<file path="config.mk">
export PLATFORM = ihp-sg13g2
export DESIGN_NAME = dac_trig_gen
export DESIGN_NICKNAME = d
export VERILOG_FILES = /design/src/rtl/dac_trig_gen.sv
export SDC_FILE = /design/constraint.sdc
export NUM_CORES = 1
export LEC_CHECK = 0
export BUFFER_PORTS_ARGS = -buffer_cell sg13g2_buf_2
export CAP_MARGIN = 0
export CORE_UTILIZATION = 30
export CTS_CLUSTER_DIAMETER = 200
export DETAILED_ROUTE_END_ITERATION = 10
export HOLD_SLACK_MARGIN = 0.03
export PLACE_DENSITY_LB_ADDON = 0.12
export SYNTH_ARGS = -nofsm -noshare
export SYNTH_HDL_FRONTEND = slang
export SYNTH_SLANG_ARGS = --single-unit
</file>
<file path="constraint.sdc">
create_clock -name i_clk -period 2.1 [get_ports i_clk]
set_input_delay 0.105 -clock i_clk [delete_from_list [all_inputs] [get_ports i_clk]]
set_output_delay 0.105 -clock i_clk [all_outputs]
set_load 0.01 [all_outputs]
</file>
<file path="src/rtl/dac_trig_gen.sv">
// dac_trig_gen: trigger sequencer feeding the DAC waveform block's i_sync.
// Picks one trigger source (internal timer, external pin or software strobe),
// enforces a hold-off after every trigger, counts finite or continuous bursts
// and issues a single-cycle o_sync pulse in the DAC clock domain.
// Optional build macro: DAC_TRIG_GLITCH_FILTER_EN adds a 4-sample stability
// filter on the synchronised external pin (adds 4 cycles of latency).
module dac_trig_gen #(
   parameter int CNT_W = 16,
   parameter int PER_W = 32
) (
   input  logic             i_clk,
   input  logic             i_clr_n,
   input  logic [1:0]       i_src,
   input  logic             i_edge,
   input  logic [PER_W-1:0] i_period,
   input  logic [CNT_W-1:0] i_holdoff,
   input  logic [CNT_W-1:0] i_burst,
   input  logic             i_arm,
   input  logic             i_abort,
   input  logic             i_sw_trig,
   input  logic             i_ext_trig,
   output logic             o_sync,
   output logic             o_busy,
   output logic             o_done,
   output logic [CNT_W-1:0] o_trig_cnt,
   output logic [CNT_W-1:0] o_missed
);

   typedef enum logic [1:0] {
      ST_IDLE = 2'd0,
      ST_WAIT = 2'd1,
      ST_HOLD = 2'd2
   } state_t;

   localparam logic [1:0]       SRC_INT  = 2'd0;
   localparam logic [1:0]       SRC_EXT  = 2'd1;
   localparam logic [1:0]       SRC_SW   = 2'd2;
   localparam logic [CNT_W-1:0] CNT_ZERO = {CNT_W{1'b0}};
   localparam logic [CNT_W-1:0] CNT_ONE  = {{(CNT_W-1){1'b0}}, 1'b1};
   localparam logic [CNT_W-1:0] CNT_MAX  = {CNT_W{1'b1}};
   localparam logic [PER_W-1:0] PER_ZERO = {PER_W{1'b0}};
   localparam logic [PER_W-1:0] PER_ONE  = {{(PER_W-1){1'b0}}, 1'b1};

   state_t           state_r, state_s;
   logic [1:0]       src_r, src_s;
   logic             edge_r, edge_s;
   logic [PER_W-1:0] period_r, period_s;
   logic [CNT_W-1:0] holdoff_r, holdoff_s;
   logic [CNT_W-1:0] burst_r, burst_s;
   logic [PER_W-1:0] per_cnt_r, per_cnt_s, per_next_s;
   logic [CNT_W-1:0] hold_cnt_r, hold_cnt_s;
   logic [CNT_W-1:0] trig_cnt_r, trig_cnt_s, trig_inc_s;
   logic [CNT_W-1:0] missed_r, missed_s;
   logic             sync_r, sync_s;
   logic             done_r, done_s;
   logic             busy_r, busy_s;
   logic [2:0]       z_r;
   logic             ext_cur_s, ext_prv_s;
   logic             evt_s;

   // Three-flop synchroniser for the asynchronous external trigger pin.
   always_ff @(posedge i_clk or negedge i_clr_n) begin
      if (!i_clr_n) begin
         z_r <= 3'b000;
      end else begin
         z_r <= {z_r[1:0], i_ext_trig};
      end
   end

`ifdef DAC_TRIG_GLITCH_FILTER_EN
   logic       flt_r;
   logic       flt_d_r;
   logic [1:0] flt_cnt_r;

   // Filtered level follows z[1] only after four consecutive differing samples.
   always_ff @(posedge i_clk or negedge i_clr_n) begin
      if (!i_clr_n) begin
         flt_r     <= 1'b0;
         flt_d_r   <= 1'b0;
         flt_cnt_r <= 2'd0;
      end else begin
         flt_d_r <= flt_r;
         if (z_r[1] == flt_r) begin
            flt_cnt_r <= 2'd0;
         end else if (flt_cnt_r == 2'd3) begin
            flt_r     <= z_r[1];
            flt_cnt_r <= 2'd0;
         end else begin
            flt_cnt_r <= flt_cnt_r + 2'd1;
         end
      end
   end

   assign ext_cur_s = flt_r;
   assign ext_prv_s = flt_d_r;
`else
   assign ext_cur_s = z_r[1];
   assign ext_prv_s = z_r[2];
`endif

   assign per_next_s = (per_cnt_r == period_r) ? PER_ZERO : (per_cnt_r + PER_ONE);
   assign trig_inc_s = trig_cnt_r + CNT_ONE;

   // Trigger event from the source latched at arm time.
   always_comb begin
      evt_s = 1'b0;
      case (src_r)
         SRC_INT: evt_s = (per_cnt_r == period_r);
         SRC_EXT: evt_s = edge_r ? (~ext_cur_s & ext_prv_s) : (ext_cur_s & ~ext_prv_s);
         SRC_SW:  evt_s = i_sw_trig;
         default: evt_s = 1'b0;
      endcase
   end

   // Next-state, counter and pulse logic; abort overrides arm and events.
   always_comb begin
      state_s    = state_r;
      src_s      = src_r;
      edge_s     = edge_r;
      period_s   = period_r;
      holdoff_s  = holdoff_r;
      burst_s    = burst_r;
      per_cnt_s  = per_cnt_r;
      hold_cnt_s = hold_cnt_r;
      trig_cnt_s = trig_cnt_r;
      missed_s   = missed_r;
      sync_s     = 1'b0;
      done_s     = 1'b0;
      if (i_abort) begin
         state_s = ST_IDLE;
      end else begin
         case (state_r)
            ST_IDLE: begin
               if (i_arm) begin
                  state_s    = ST_WAIT;
                  src_s      = i_src;
                  edge_s     = i_edge;
                  period_s   = i_period;
                  holdoff_s  = i_holdoff;
                  burst_s    = i_burst;
                  per_cnt_s  = PER_ZERO;
                  trig_cnt_s = CNT_ZERO;
                  missed_s   = CNT_ZERO;
               end else begin
                  state_s = ST_IDLE;
               end
            end
            ST_WAIT: begin
               per_cnt_s = per_next_s;
               if (evt_s) begin
                  sync_s     = 1'b1;
                  trig_cnt_s = trig_inc_s;
                  hold_cnt_s = holdoff_r - CNT_ONE;
                  if ((burst_r != CNT_ZERO) && (trig_inc_s == burst_r)) begin
                     done_s  = 1'b1;
                     state_s = ST_IDLE;
                  end else if (holdoff_r != CNT_ZERO) begin
                     state_s = ST_HOLD;
                  end else begin
                     state_s = ST_WAIT;
                  end
               end else begin
                  state_s = ST_WAIT;
               end
            end
            ST_HOLD: begin
               per_cnt_s = per_next_s;
               if (evt_s && (missed_r != CNT_MAX)) begin
                  missed_s = missed_r + CNT_ONE;
               end else begin
                  missed_s = missed_r;
               end
               if (hold_cnt_r == CNT_ZERO) begin
                  state_s = ST_WAIT;
               end else begin
                  hold_cnt_s = hold_cnt_r - CNT_ONE;
               end
            end
            default: begin
               state_s = ST_IDLE;
            end
         endcase
      end
      busy_s = (state_s != ST_IDLE);
   end

   // State, shadow configuration, counters and registered outputs.
   always_ff @(posedge i_clk or negedge i_clr_n) begin
      if (!i_clr_n) begin
         state_r    <= ST_IDLE;
         src_r      <= 2'd0;
         edge_r     <= 1'b0;
         period_r   <= PER_ZERO;
         holdoff_r  <= CNT_ZERO;
         burst_r    <= CNT_ZERO;
         per_cnt_r  <= PER_ZERO;
         hold_cnt_r <= CNT_ZERO;
         trig_cnt_r <= CNT_ZERO;
         missed_r   <= CNT_ZERO;
         sync_r     <= 1'b0;
         done_r     <= 1'b0;
         busy_r     <= 1'b0;
      end else begin
         state_r    <= state_s;
         src_r      <= src_s;
         edge_r     <= edge_s;
         period_r   <= period_s;
         holdoff_r  <= holdoff_s;
         burst_r    <= burst_s;
         per_cnt_r  <= per_cnt_s;
         hold_cnt_r <= hold_cnt_s;
         trig_cnt_r <= trig_cnt_s;
         missed_r   <= missed_s;
         sync_r     <= sync_s;
         done_r     <= done_s;
         busy_r     <= busy_s;
      end
   end

   assign o_sync     = sync_r;
   assign o_busy     = busy_r;
   assign o_done     = done_r;
   assign o_trig_cnt = trig_cnt_r;
   assign o_missed   = missed_r;

endmodule

</file>
==> impl_metrics.json, run 1 <==
{
  "root_buffer": "buf_8",
  "grt_pass1_wl_mm": 53.4,
  "initial_core_util_pct": 30.5,
  "crit_slowest_cell": "nor4_1",
  "path_class": "flip-flop to flip-flop",
  "via_count": 7199,
  "setup_slack_ns": 0.156,
  "cp-end-kind": "flip-flop",
  "synth_nets": 994,
  "final_hold_viol_count": 0,
  "grt_overflow": 0,
  "max_stage_delay_ns": 0.27,
  "grt_antenna_before_repair": 0,
  "slew_headroom_pct": 76.5,
  "synth.largest_area_cell": "dfrbpq_1",
  "min_period_ns": 1.94,
  "path_common_cell": "buf_1",
  "synth_warnings": 1,
  "grtUsagemetal2_pct": 15.9,
  "yosysTopAreaCellShare_pct": 48.0,
  "cts.sinks": 155,
  "drv_fanout": 1,
  "crit_chain": "xor2_1 -> nor4_1 -> nand4_1 -> buf_4 -> or4_1 -> and2_1 -> buf_1 -> buf_1 -> o21ai_1 -> a221oi_1",
  "synth-seq-area-share_pct": 48.0,
  "syn_area_sq_um": 15800,
  "worstSetupStartpoint": "per_cnt_r[23]",
  "cts.clk_slew.worst_paths_ns": 0.03,
  "regToRegEndpoint": "hold_cnt_r[5]",
  "grt_busiest_layer": "Metal2",
  "finalWeightedCongestion": 0.482,
  "synth_area_leaders": "dfrbpq_1 (48%), mux2_1 (8.6%), xor2_1 (5.0%)",
  "drcViolationCount": 0,
  "grt_max_degree": 17,
  "crit_path_end": "hold_cnt_r[5]",
  "antenna-diode-count": 0,
  "wl_metal4_um": 395,
  "wl_metal2_mm": 18.2,
  "critPathLaunchType": "flip-flop",
  "cts_buffers": 49,
  "placed_area_sq_um": 16800,
  "drv_slew": 0,
  "setup_viol": 0,
  "rsz0062_at_grt": "false",
  "die_area_sq_um": 70000,
  "fin_nets": 1245,
  "track_usage_pct": 6.64,
  "r2r_setup_slack_ns": 0.16,
  "failed_checks": "max-fanout violations",
  "avgSynthCellArea_sq_um": 17.2,
  "die_x_um": 265,
  "layout_common_cells": "dfrbpq_1 (155), buf_2 (115), buf_1 (92)",
  "worst_clock_skew_ns": 0.0220,
  "worstMarginPinSlew_ns": 0.590,
  "fin_crit_sh_pct": 92.5,
  "io_buffers": 107,
  "final_area_sq_um": 19500,
  "grt_use_metal4_pct": 0.0431,
  "dpl_worst_slack_ns": 0.125,
  "firstDrtPassIters": 4,
  "num-fill-cells": 3271,
  "syn-instance-count": 921,
  "crit_required_ns": 2.33,
  "final_antenna_net_count": 0,
  "wl_metal3_mm": 16.3,
  "max_freq_mhz": 515,
  "insertion_delay_ns": 0.39,
  "syn2layout_area_growth_pct": 23.1,
  "finalSetupTns_ns": 0,
  "cap_violations": 0,
  "drtIter0Drc": 343,
  "row_count": 60,
  "post_drt_wl_per_cell_um": 29.7,
  "ys_ff_latch": 155,
  "ys_types": 34,
  "drive_gt1_share_pct": 15.0,
  "ir_worst_vdd_mv": 8.47,
  "critPathMaxFanout": 8,
  "dpl.hpwl_mm": 26.6,
  "grt_pass1_vias": 7674,
  "reg2regPathDepth": 10,
  "fp.dieH_um": 265,
  "cts_buffer_depth": 3,
  "hold_path.class": "input pin to flip-flop",
  "status": "finished with violations",
  "reg2reg_from": "per_cnt_r[23]",
  "cp_data_arrival_time_ns": 2.17,
  "tritoncts": "done",
  "nWellTaps": 0,
  "routed_wl_mm": 34.9,
  "htreeDepth": 5,
  "mostFrequentLayoutCell": "dfrbpq_1",
  "hold_slack_ns": 0.0439,
  "powerDensity_nw_per_um2": 485,
  "p_leak_nw": 2150,
  "grt_use_metal3_pct": 11.1,
  "io_pins": 108,
  "avgViaCountPerCell": 6.13,
  "core_sq_um": 51900
}
[worst max-delay path, delay by kind of cell, from the launching register on]
family,cells,cell delay (ns)
xor gates and xnor gates,1,0.14
AOI/OAI and AO/OA,2,0.17
DFF,1,0.22
buffers and inverters,3,0.44
and+or+nand+nor,4,0.83
[logic make-up (layout without fill, tap and decap cells)]
| family | count (synthesis) | count (layout) | share of synthesized area [%] |
|---|---|---|---|
| simple gates | 362 | 362 | 20.9 |
| flops | 155 | 155 | 48.0 |
| compound gates | 142 | 142 | 9.07 |
| buf+inv | 105 | 359 | 5.86 |
| xor+xnor | 82 | 82 | 7.53 |
| mux | 75 | 75 | 8.60 |
[how the worst min path moves through the flow]
stage,to,depth (start not counted),startpoint
after floorplan,z_r[0],0,i_ext_trig
after global placement,z_r[1],0,z_r[0]
after detailed placement,z_r[1],0,z_r[0]
after CTS,hold_cnt_r[7],3,i_abort
after global routing,hold_cnt_r[7],3,i_abort
final,hold_cnt_r[7],3,i_abort
[per-layer routing]
layer / vias to the layer above / share of wire, %
Metal1: 3824 / -
Metal2: 3293 / 52
Metal3: 80 / 47
Metal4: 2 / 1.1
Metal5: - / 0.0086
[state kept, by name, indices dropped and copies added, names as in the netlist, 2 cells and up]
register    count
period_r       32
z_r             3
hold_cnt_r     16
per_cnt_r      32
o_trig_cnt     16
o_missed       16
state_r         2
holdoff_r      16
src_r           2
burst_r        16
[cell usage after synthesis, drive strengths merged]
cell and instances:
or3 5, o21ai 77, nor3 32, xor2 54
dfrbpq 155, inv 26, nand3 35, or4 6
a221oi 13, nor2 82, nand2 60, nand2b 28
and4 10, mux2 75, nand4 25, and2 22
nor4 25, a21o 15, a21oi 28, nand3b 10
xnor2 28, buf 79, nor2b 11, or2 9
and3 2, a22oi 9
[through the flow]
step / total power, mW / instances / utilization, %
finish: 9.45 / 1175 / 37.5
global route: 9.85 / 1175 / 37.5
CTS: 9.52 / 1174 / 37.5
detailed placement: 6.11 / 1051 / 32.3
global placement: 6.12 / 1051 / 32.3
floorplan: 5.70 / 921 / -
[what timing repair did]
action,in CTS,in global routing
hold endpoints to repair,69,0
hold buffers,69,0
gates resized for setup,0,1
setup buffers,0,1
endpoints found under the setup margin,0,5
[report_power, final]
| part | switching [mW] | total [mW] | internal, mW |
|---|---|---|---|
| Clock | 1.04 | 3.31 | 2.27 |
| Sequential | 0.351 | 4.99 | 4.64 |
| Combinational | 0.503 | 1.15 | 0.645 |
| Total | 1.89 | 9.45 | 7.55 |
[area by class of cell]
type / instances / area (sq um) / area share, %
Clock buffer: 49 / 1500 / 7.72
Sequential cell: 155 / 7590 / 39.0
Inverter: 26 / 154 / 0.792
Multi-Input combinational cell: 661 / 7310 / 37.5
Clock inverter: 5 / 27.2 / 0.140
Timing Repair Buffer: 279 / 2890 / 14.8
Note: power is estimated with default switching activity, not from simulation.
==> run 2: changes to the inputs <==
--- a/config.mk
+++ b/config.mk
@@ -5,9 +5,11 @@
 export SDC_FILE = /design/constraint.sdc
 export NUM_CORES = 1
 export LEC_CHECK = 0
+export ABC_CLOCK_PERIOD_IN_PS = 2100
 export BUFFER_PORTS_ARGS = -buffer_cell sg13g2_buf_2
 export CAP_MARGIN = 0
 export CORE_UTILIZATION = 30
+export CTS_BUF_LIST = sg13g2_buf_8
 export CTS_CLUSTER_DIAMETER = 200
 export DETAILED_ROUTE_END_ITERATION = 10
 export HOLD_SLACK_MARGIN = 0.03
==> run 2 against run 1 <==
  * The run still ends with max-fanout violations unresolved
  * Combinational power hardly changed
  * Clock skew shrank 0.014 ns
  * Critical path depth unchanged
  * Worst setup slack better by 0.036 ns
  * Sequential power about the same
  * Cell count unchanged
  * Register-to-register slack improved by 0.04 ns
  * Non-clock buffer count stayed put
  * Critical endpoint is now per_cnt_r[14]
  * Highest routed layer unchanged
==> impl_metrics.json, run 2 (synthesis gave the netlist of run 1 again) <==
{
  "grt_antenna_before_repair": 0,
  "io_buffers": 107,
  "core_sq_um": 51900,
  "drtIter0Drc": 353,
  "internal-power_mw": 7.00,
  "row_count": 60,
  "die_area_sq_um": 70000,
  "cp_data_arrival_time_ns": 2.09,
  "hold_slack_ns": 0.0764,
  "htreeDepth": 5,
  "cp-end-kind": "flip-flop",
  "nWellTaps": 0,
  "via_count": 7256,
  "fp.dieH_um": 265,
  "p_sw_share_pct": 20.4,
  "fin_crit_sh_pct": 90.8,
  "grt_max_degree": 17,
  "syn2layout_area_growth_pct": 20.9,
  "worstMarginPinSlew_ns": 0.569,
  "finalSetupTns_ns": 0,
  "failed_checks": "max-fanout violations",
  "post_drt_wl_per_cell_um": 29.8,
  "drv_slew": 0,
  "finalWeightedCongestion": 0.482,
  "root_buffer": "buf_8",
  "path_class": "flip-flop to flip-flop",
  "track_usage_pct": 6.65,
  "seqPwrFrac_pct": 56.7,
  "min_period_ns": 1.91,
  "mostFrequentLayoutCell": "dfrbpq_1",
  "tritoncts": "done",
  "layout_common_cells": "dfrbpq_1 (155), buf_2 (115), buf_1 (92)",
  "crit_required_ns": 2.28,
  "status": "finished with violations",
  "max_freq_mhz": 524,
  "routed_wl_mm": 35.0,
  "worstSetupStartpoint": "per_cnt_r[28]",
  "hold_path.class": "input pin to asynchronous set/reset pin",
  "antenna-diode-count": 0,
  "final_antenna_net_count": 0,
  "worst_clock_skew_ns": 0.00755,
  "p_comb_share_pct": 13.0,
  "drv_fanout": 1,
  "dpl.hpwl_mm": 26.6,
  "avgViaCountPerCell": 6.18,
  "reg2reg_from": "per_cnt_r[28]",
  "critPathLaunchType": "flip-flop",
  "grt_overflow": 0,
  "cts.sinks": 155,
  "fin_nets": 1245,
  "grt_pass1_wl_mm": 53.5,
  "final_hold_viol_count": 0,
  "power.switching_mw": 1.80,
  "cts.clk_slew.worst_paths_ns": 0.03,
  "p_leak_nw": 2160,
  "cts_buffer_depth": 3,
  "drive_gt1_share_pct": 15.0,
  "critPathMaxFanout": 8,
  "ir_worst_vdd_mv": 4.87,
  "firstDrtPassIters": 4,
  "num-fill-cells": 3296,
  "p_clk_share_pct": 30.2,
  "drcViolationCount": 0,
  "setup_viol": 0,
  "initial_core_util_pct": 30.5,
  "slew_headroom_pct": 77.3,
  "die_x_um": 265,
  "grt_pass1_vias": 7682,
  "cap_violations": 0,
  "io_pins": 108,
  "powerDensity_nw_per_um2": 460,
  "insertion_delay_ns": 0.31,
  "rsz0062_at_grt": "false",
  "cts_buffers": 49,
  "reg.largest.list": "per_cnt_r: 32 flops, period_r: 32 flops"
}
## run 2: changes by cell type in the layout (fill, tap and decap cells not counted)
cell / before / now
buf_16: 16 / 0
buf_8: 34 / 50
buf_4: 2 / 3
dlygate4sd3_1: 69 / 68
nor4_1: 22 / 23
nor4_2: 3 / 2
## run 2: power by group through the flow
stage                     clock network, mW  registers [mW]  logic [mW]
after CTS                              2.70            5.01        1.16
after floorplan                           0            4.87       0.829
after global placement                    0            5.05        1.08
after detailed placement                  0            5.04        1.07
final                                  2.66            4.99        1.15
after global routing                   2.84            5.07        1.27
## run 2: critical path: stages (launching register included)
cell,delay (ns)
dfrbpq_1,0.22
xor2_1,0.15
nor4_1,0.26
nand4_1,0.20
buf_1,0.13
nor2_2,0.14
nand2b_1,0.08
a221oi_1,0.15
buf_2,0.16
buf_1,0.21
nor2_1,0.08
## run 2: metal layers
metal | vias to the layer above | global-route usage, % | wire, um
Metal1 | 3825 | - | -
Metal2 | 3338 | 15.8 | 18100
Metal3 | 89 | 11.2 | 16400
Metal4 | 4 | 0.0431 | 508
Metal5 | - | 0 | 11
## run 2: layout make-up
cell class / instances / area, sq um / share of cell area (%)
sequential: 155 / 7590 / 39.7
multi-input combinational: 661 / 7300 / 38.2
timing repair buffer: 279 / 2890 / 15.1
clock inverter: 5 / 27.2 / 0.142
inverter: 26 / 154 / 0.807
clock buffer: 49 / 1160 / 6.05
## run 2: worst paths after layout
path / slack (ns) / endpoint / cells past startpoint
min in group i_clk: 0.11 / hold_cnt_r[7] / 3
min reg2reg: 0.19 / z_r[1] / 0
max: 0.19 / per_cnt_r[14] / 10
max reg2reg: 0.19 / per_cnt_r[14] / 10
min: 0.08 / edge_r / 1
max in group asynchronous: 1.31 / holdoff_r[1] / 4
## run 2: metrics by stage
stage                     area, sq um  cells  utilization, %  power (mW)  setup WS [ns]
final                           19100   1175            36.8        8.80          0.193
after global routing            19100   1175            36.8        9.18        0.00339
after CTS                       19100   1173            36.8        8.87          0.117
after detailed placement        16800   1051            32.3        6.11          0.125
after global placement          16800   1051            32.3        6.12          0.132
after floorplan                 15800    921               -        5.70          0.556
## run 2: repair_timing
| action | CTS | global route |
|---|---|---|
| hold buffers | 68 | 0 |
| hold endpoints to repair | 68 | 0 |
| gates resized for setup | 0 | 0 |
| endpoints found under the setup margin | 0 | 7 |
| setup buffers | 0 | 2 |
==> run 3: changes to the inputs <==
--- a/config.mk
+++ b/config.mk
@@ -5,6 +5,7 @@
 export SDC_FILE = /design/constraint.sdc
 export NUM_CORES = 1
 export LEC_CHECK = 0
+export ABC_AREA = 0
 export ABC_CLOCK_PERIOD_IN_PS = 2100
 export BUFFER_PORTS_ARGS = -buffer_cell sg13g2_buf_2
 export CAP_MARGIN = 0
@@ -14,6 +15,7 @@
 export DETAILED_ROUTE_END_ITERATION = 10
 export HOLD_SLACK_MARGIN = 0.03
 export PLACE_DENSITY_LB_ADDON = 0.12
+export REMOVE_ABC_BUFFERS = 1
 export SYNTH_ARGS = -nofsm -noshare
 export SYNTH_HDL_FRONTEND = slang
 export SYNTH_SLANG_ARGS = --single-unit
==> run 3 against run 2 <==
  * The run still ends with max-fanout violations unresolved
  * Cell count fell by 0.26%
  * Clock power barely moved
  * Via count fell by 1.2%
  * Clock-buffer cell count did not move
  * Hold slack got worse by 0.013 ns
  * Non-clock buffer count fell by 3
  * Largest power group unchanged
==> impl_metrics.json, run 3 (synthesis gave the netlist of run 1 again) <==
{
  "status": "finished with violations",
  "failed_checks": "max-fanout violations",
  "nWellTaps": 0,
  "die_area_sq_um": 70000,
  "wl_metal4_um": 642,
  "tritoncts": "done",
  "totalPowerFinal_mw": 8.80,
  "rsz0062_at_grt": "false",
  "drive_gt1_share_pct": 15.2,
  "via_count": 7172,
  "fin_util_pct": 36.8,
  "num-fill-cells": 3338,
  "htreeDepth": 5,
  "drv_fanout": 1,
  "crit_slowest_cell": "or4_1",
  "max_stage_delay_ns": 0.25,
  "slew_headroom_pct": 79.3,
  "fp.dieH_um": 265,
  "setup_slack_ns": 0.221,
  "wl_metal3_mm": 16.1,
  "avgViaCountPerCell": 6.12,
  "final_hold_viol_count": 0,
  "internal-power_mw": 7.00,
  "grt_antenna_before_repair": 0,
  "cts.clk_slew.worst_paths_ns": 0.03,
  "crit_buf_inv": 3,
  "p_clk_share_pct": 30.5,
  "finalSetupTns_ns": 0,
  "syn2layout_area_growth_pct": 20.7,
  "ir_worst_vdd_mv": 15.2,
  "dpl.hpwl_mm": 26.9,
  "drcViolationCount": 0,
  "seqPwrFrac_pct": 56.7,
  "grt_pass1_vias": 7584,
  "min_period_ns": 1.88,
  "layout_common_cells": "dfrbpq_1 (155), buf_2 (117), buf_1 (87)",
  "setup_viol": 0,
  "cts_buffers": 49,
  "hold_path_depth": 3,
  "p_sw_share_pct": 20.5,
  "io_pins": 108,
  "p_leak_nw": 2160,
  "wl_metal2_mm": 18.5,
  "path_class": "flip-flop to flip-flop",
  "firstDrtPassIters": 4,
  "routed_wl_mm": 35.2,
  "cp_top_family": "simple AND/OR/NAND/NOR gates",
  "grt_max_degree": 17,
  "fin_nets": 1242,
  "cp_data_arrival_time_ns": 2.07,
  "reg.largest.list": "per_cnt_r: 32 flops, period_r: 32 flops",
  "finalWeightedCongestion": 0.490,
  "path_common_cell": "a21o_1",
  "fin_crit_sh_pct": 89.5,
  "powerDensity_nw_per_um2": 461,
  "crit_chain": "xor2_1 -> nor4_1 -> nand4_1 -> buf_4 -> or4_1 -> and2_1 -> inv_8 -> buf_1 -> a21o_1 -> a21o_1",
  "drtIter0Drc": 291,
  "root_buffer": "buf_8",
  "insertion_delay_ns": 0.31,
  "critPathLaunchType": "flip-flop",
  "hold_slack_ns": 0.0631,
  "initial_core_util_pct": 30.5,
  "die_x_um": 265,
  "cp.depth": 10,
  "antenna-diode-count": 0,
  "final_antenna_net_count": 0,
  "cts_resized": 0,
  "critPathMaxFanout": 8,
  "drv_slew": 0,
  "grt_overflow": 0,
  "crit_required_ns": 2.29,
  "cp-end-kind": "flip-flop",
  "worstMarginPinSlew_ns": 0.520,
  "hold_path.class": "input pin to flip-flop",
  "max_freq_mhz": 532,
  "io_buffers": 107,
  "cts.sinks": 155,
  "cap_violations": 0,
  "post_drt_wl_per_cell_um": 30.1,
  "track_usage_pct": 6.64,
  "cts_buffer_depth": 3,
  "core_sq_um": 51900,
  "worst_clock_skew_ns": 0.00791,
  "p_comb_share_pct": 12.8,
  "mostFrequentLayoutCell": "dfrbpq_1",
  "dpl_worst_slack_ns": 0.0933,
  "reg2regPathDepth": 10,
  "grt_pass1_wl_mm": 53.4,
  "row_count": 60,
  "power.switching_mw": 1.80
}
[run 3: metal layers]
| metal | part of all wire (%) | global-route usage [%] |
|---|---|---|
| Metal2 | 52 | 15.9 |
| Metal3 | 46 | 11.1 |
| Metal4 | 1.8 | 0 |
| Metal5 | 0 | 0 |
[run 3: path summary, 6_finish.rpt]
| check | from | slack (ns) | end |
|---|---|---|---|
| worst min-delay path | i_abort | 0.06 | state_r[0] |
| min in group asynchronous | i_clr_n | 0.18 | o_trig_cnt[5] |
| max in group asynchronous | i_clr_n | 1.32 | hold_cnt_r[14] |
| worst max register to register | per_cnt_r[27] | 0.22 | o_trig_cnt[15] |
| worst min register to register | z_r[0] | 0.20 | z_r[1] |
| worst max-delay path | per_cnt_r[27] | 0.22 | o_trig_cnt[15] |
[run 3: layout make-up]
cell class                 instances  area [sq um]  area share, %
clock buffer                      49          1160           6.06
clock inverter                     5          27.2          0.143
inverter                          26           154          0.808
multi-input combinational        661          7300           38.2
sequential                       155          7590           39.8
timing repair buffer             276          2860           15.0
[run 3: timing repair]
item                       CTS  global route
hold buffers                68             0
hold endpoints to repair    68             0
setup buffers                0             2
setup endpoints to repair    0            44
[run 3: power groups by stage]
stage,registers [mW],logic [mW],clock network [mW]
after CTS,5.01,1.14,2.73
after global routing,5.06,1.25,2.87
after floorplan,4.90,0.778,0
after detailed placement,5.04,1.05,0
after global placement,5.04,1.06,0
final,4.99,1.13,2.68
[run 3: per-stage QoR]
step	std cells	cell area, sq um
after floorplan	842	15000
after global placement	1048	16800
after detailed placement	1048	16800
after CTS	1170	19100
after global routing	1172	19100
final	1172	19100
[run 3: worst register-to-register path, stage by stage (launching register included)]
cell and delay [ns]:
dfrbpq_1 0.24, xor2_1 0.14, nor4_1 0.22, nand4_1 0.14, buf_4 0.12, or4_1 0.25, and2_1 0.20, inv_8 0.05
buf_1 0.16, a21o_1 0.14, a21o_1 0.10
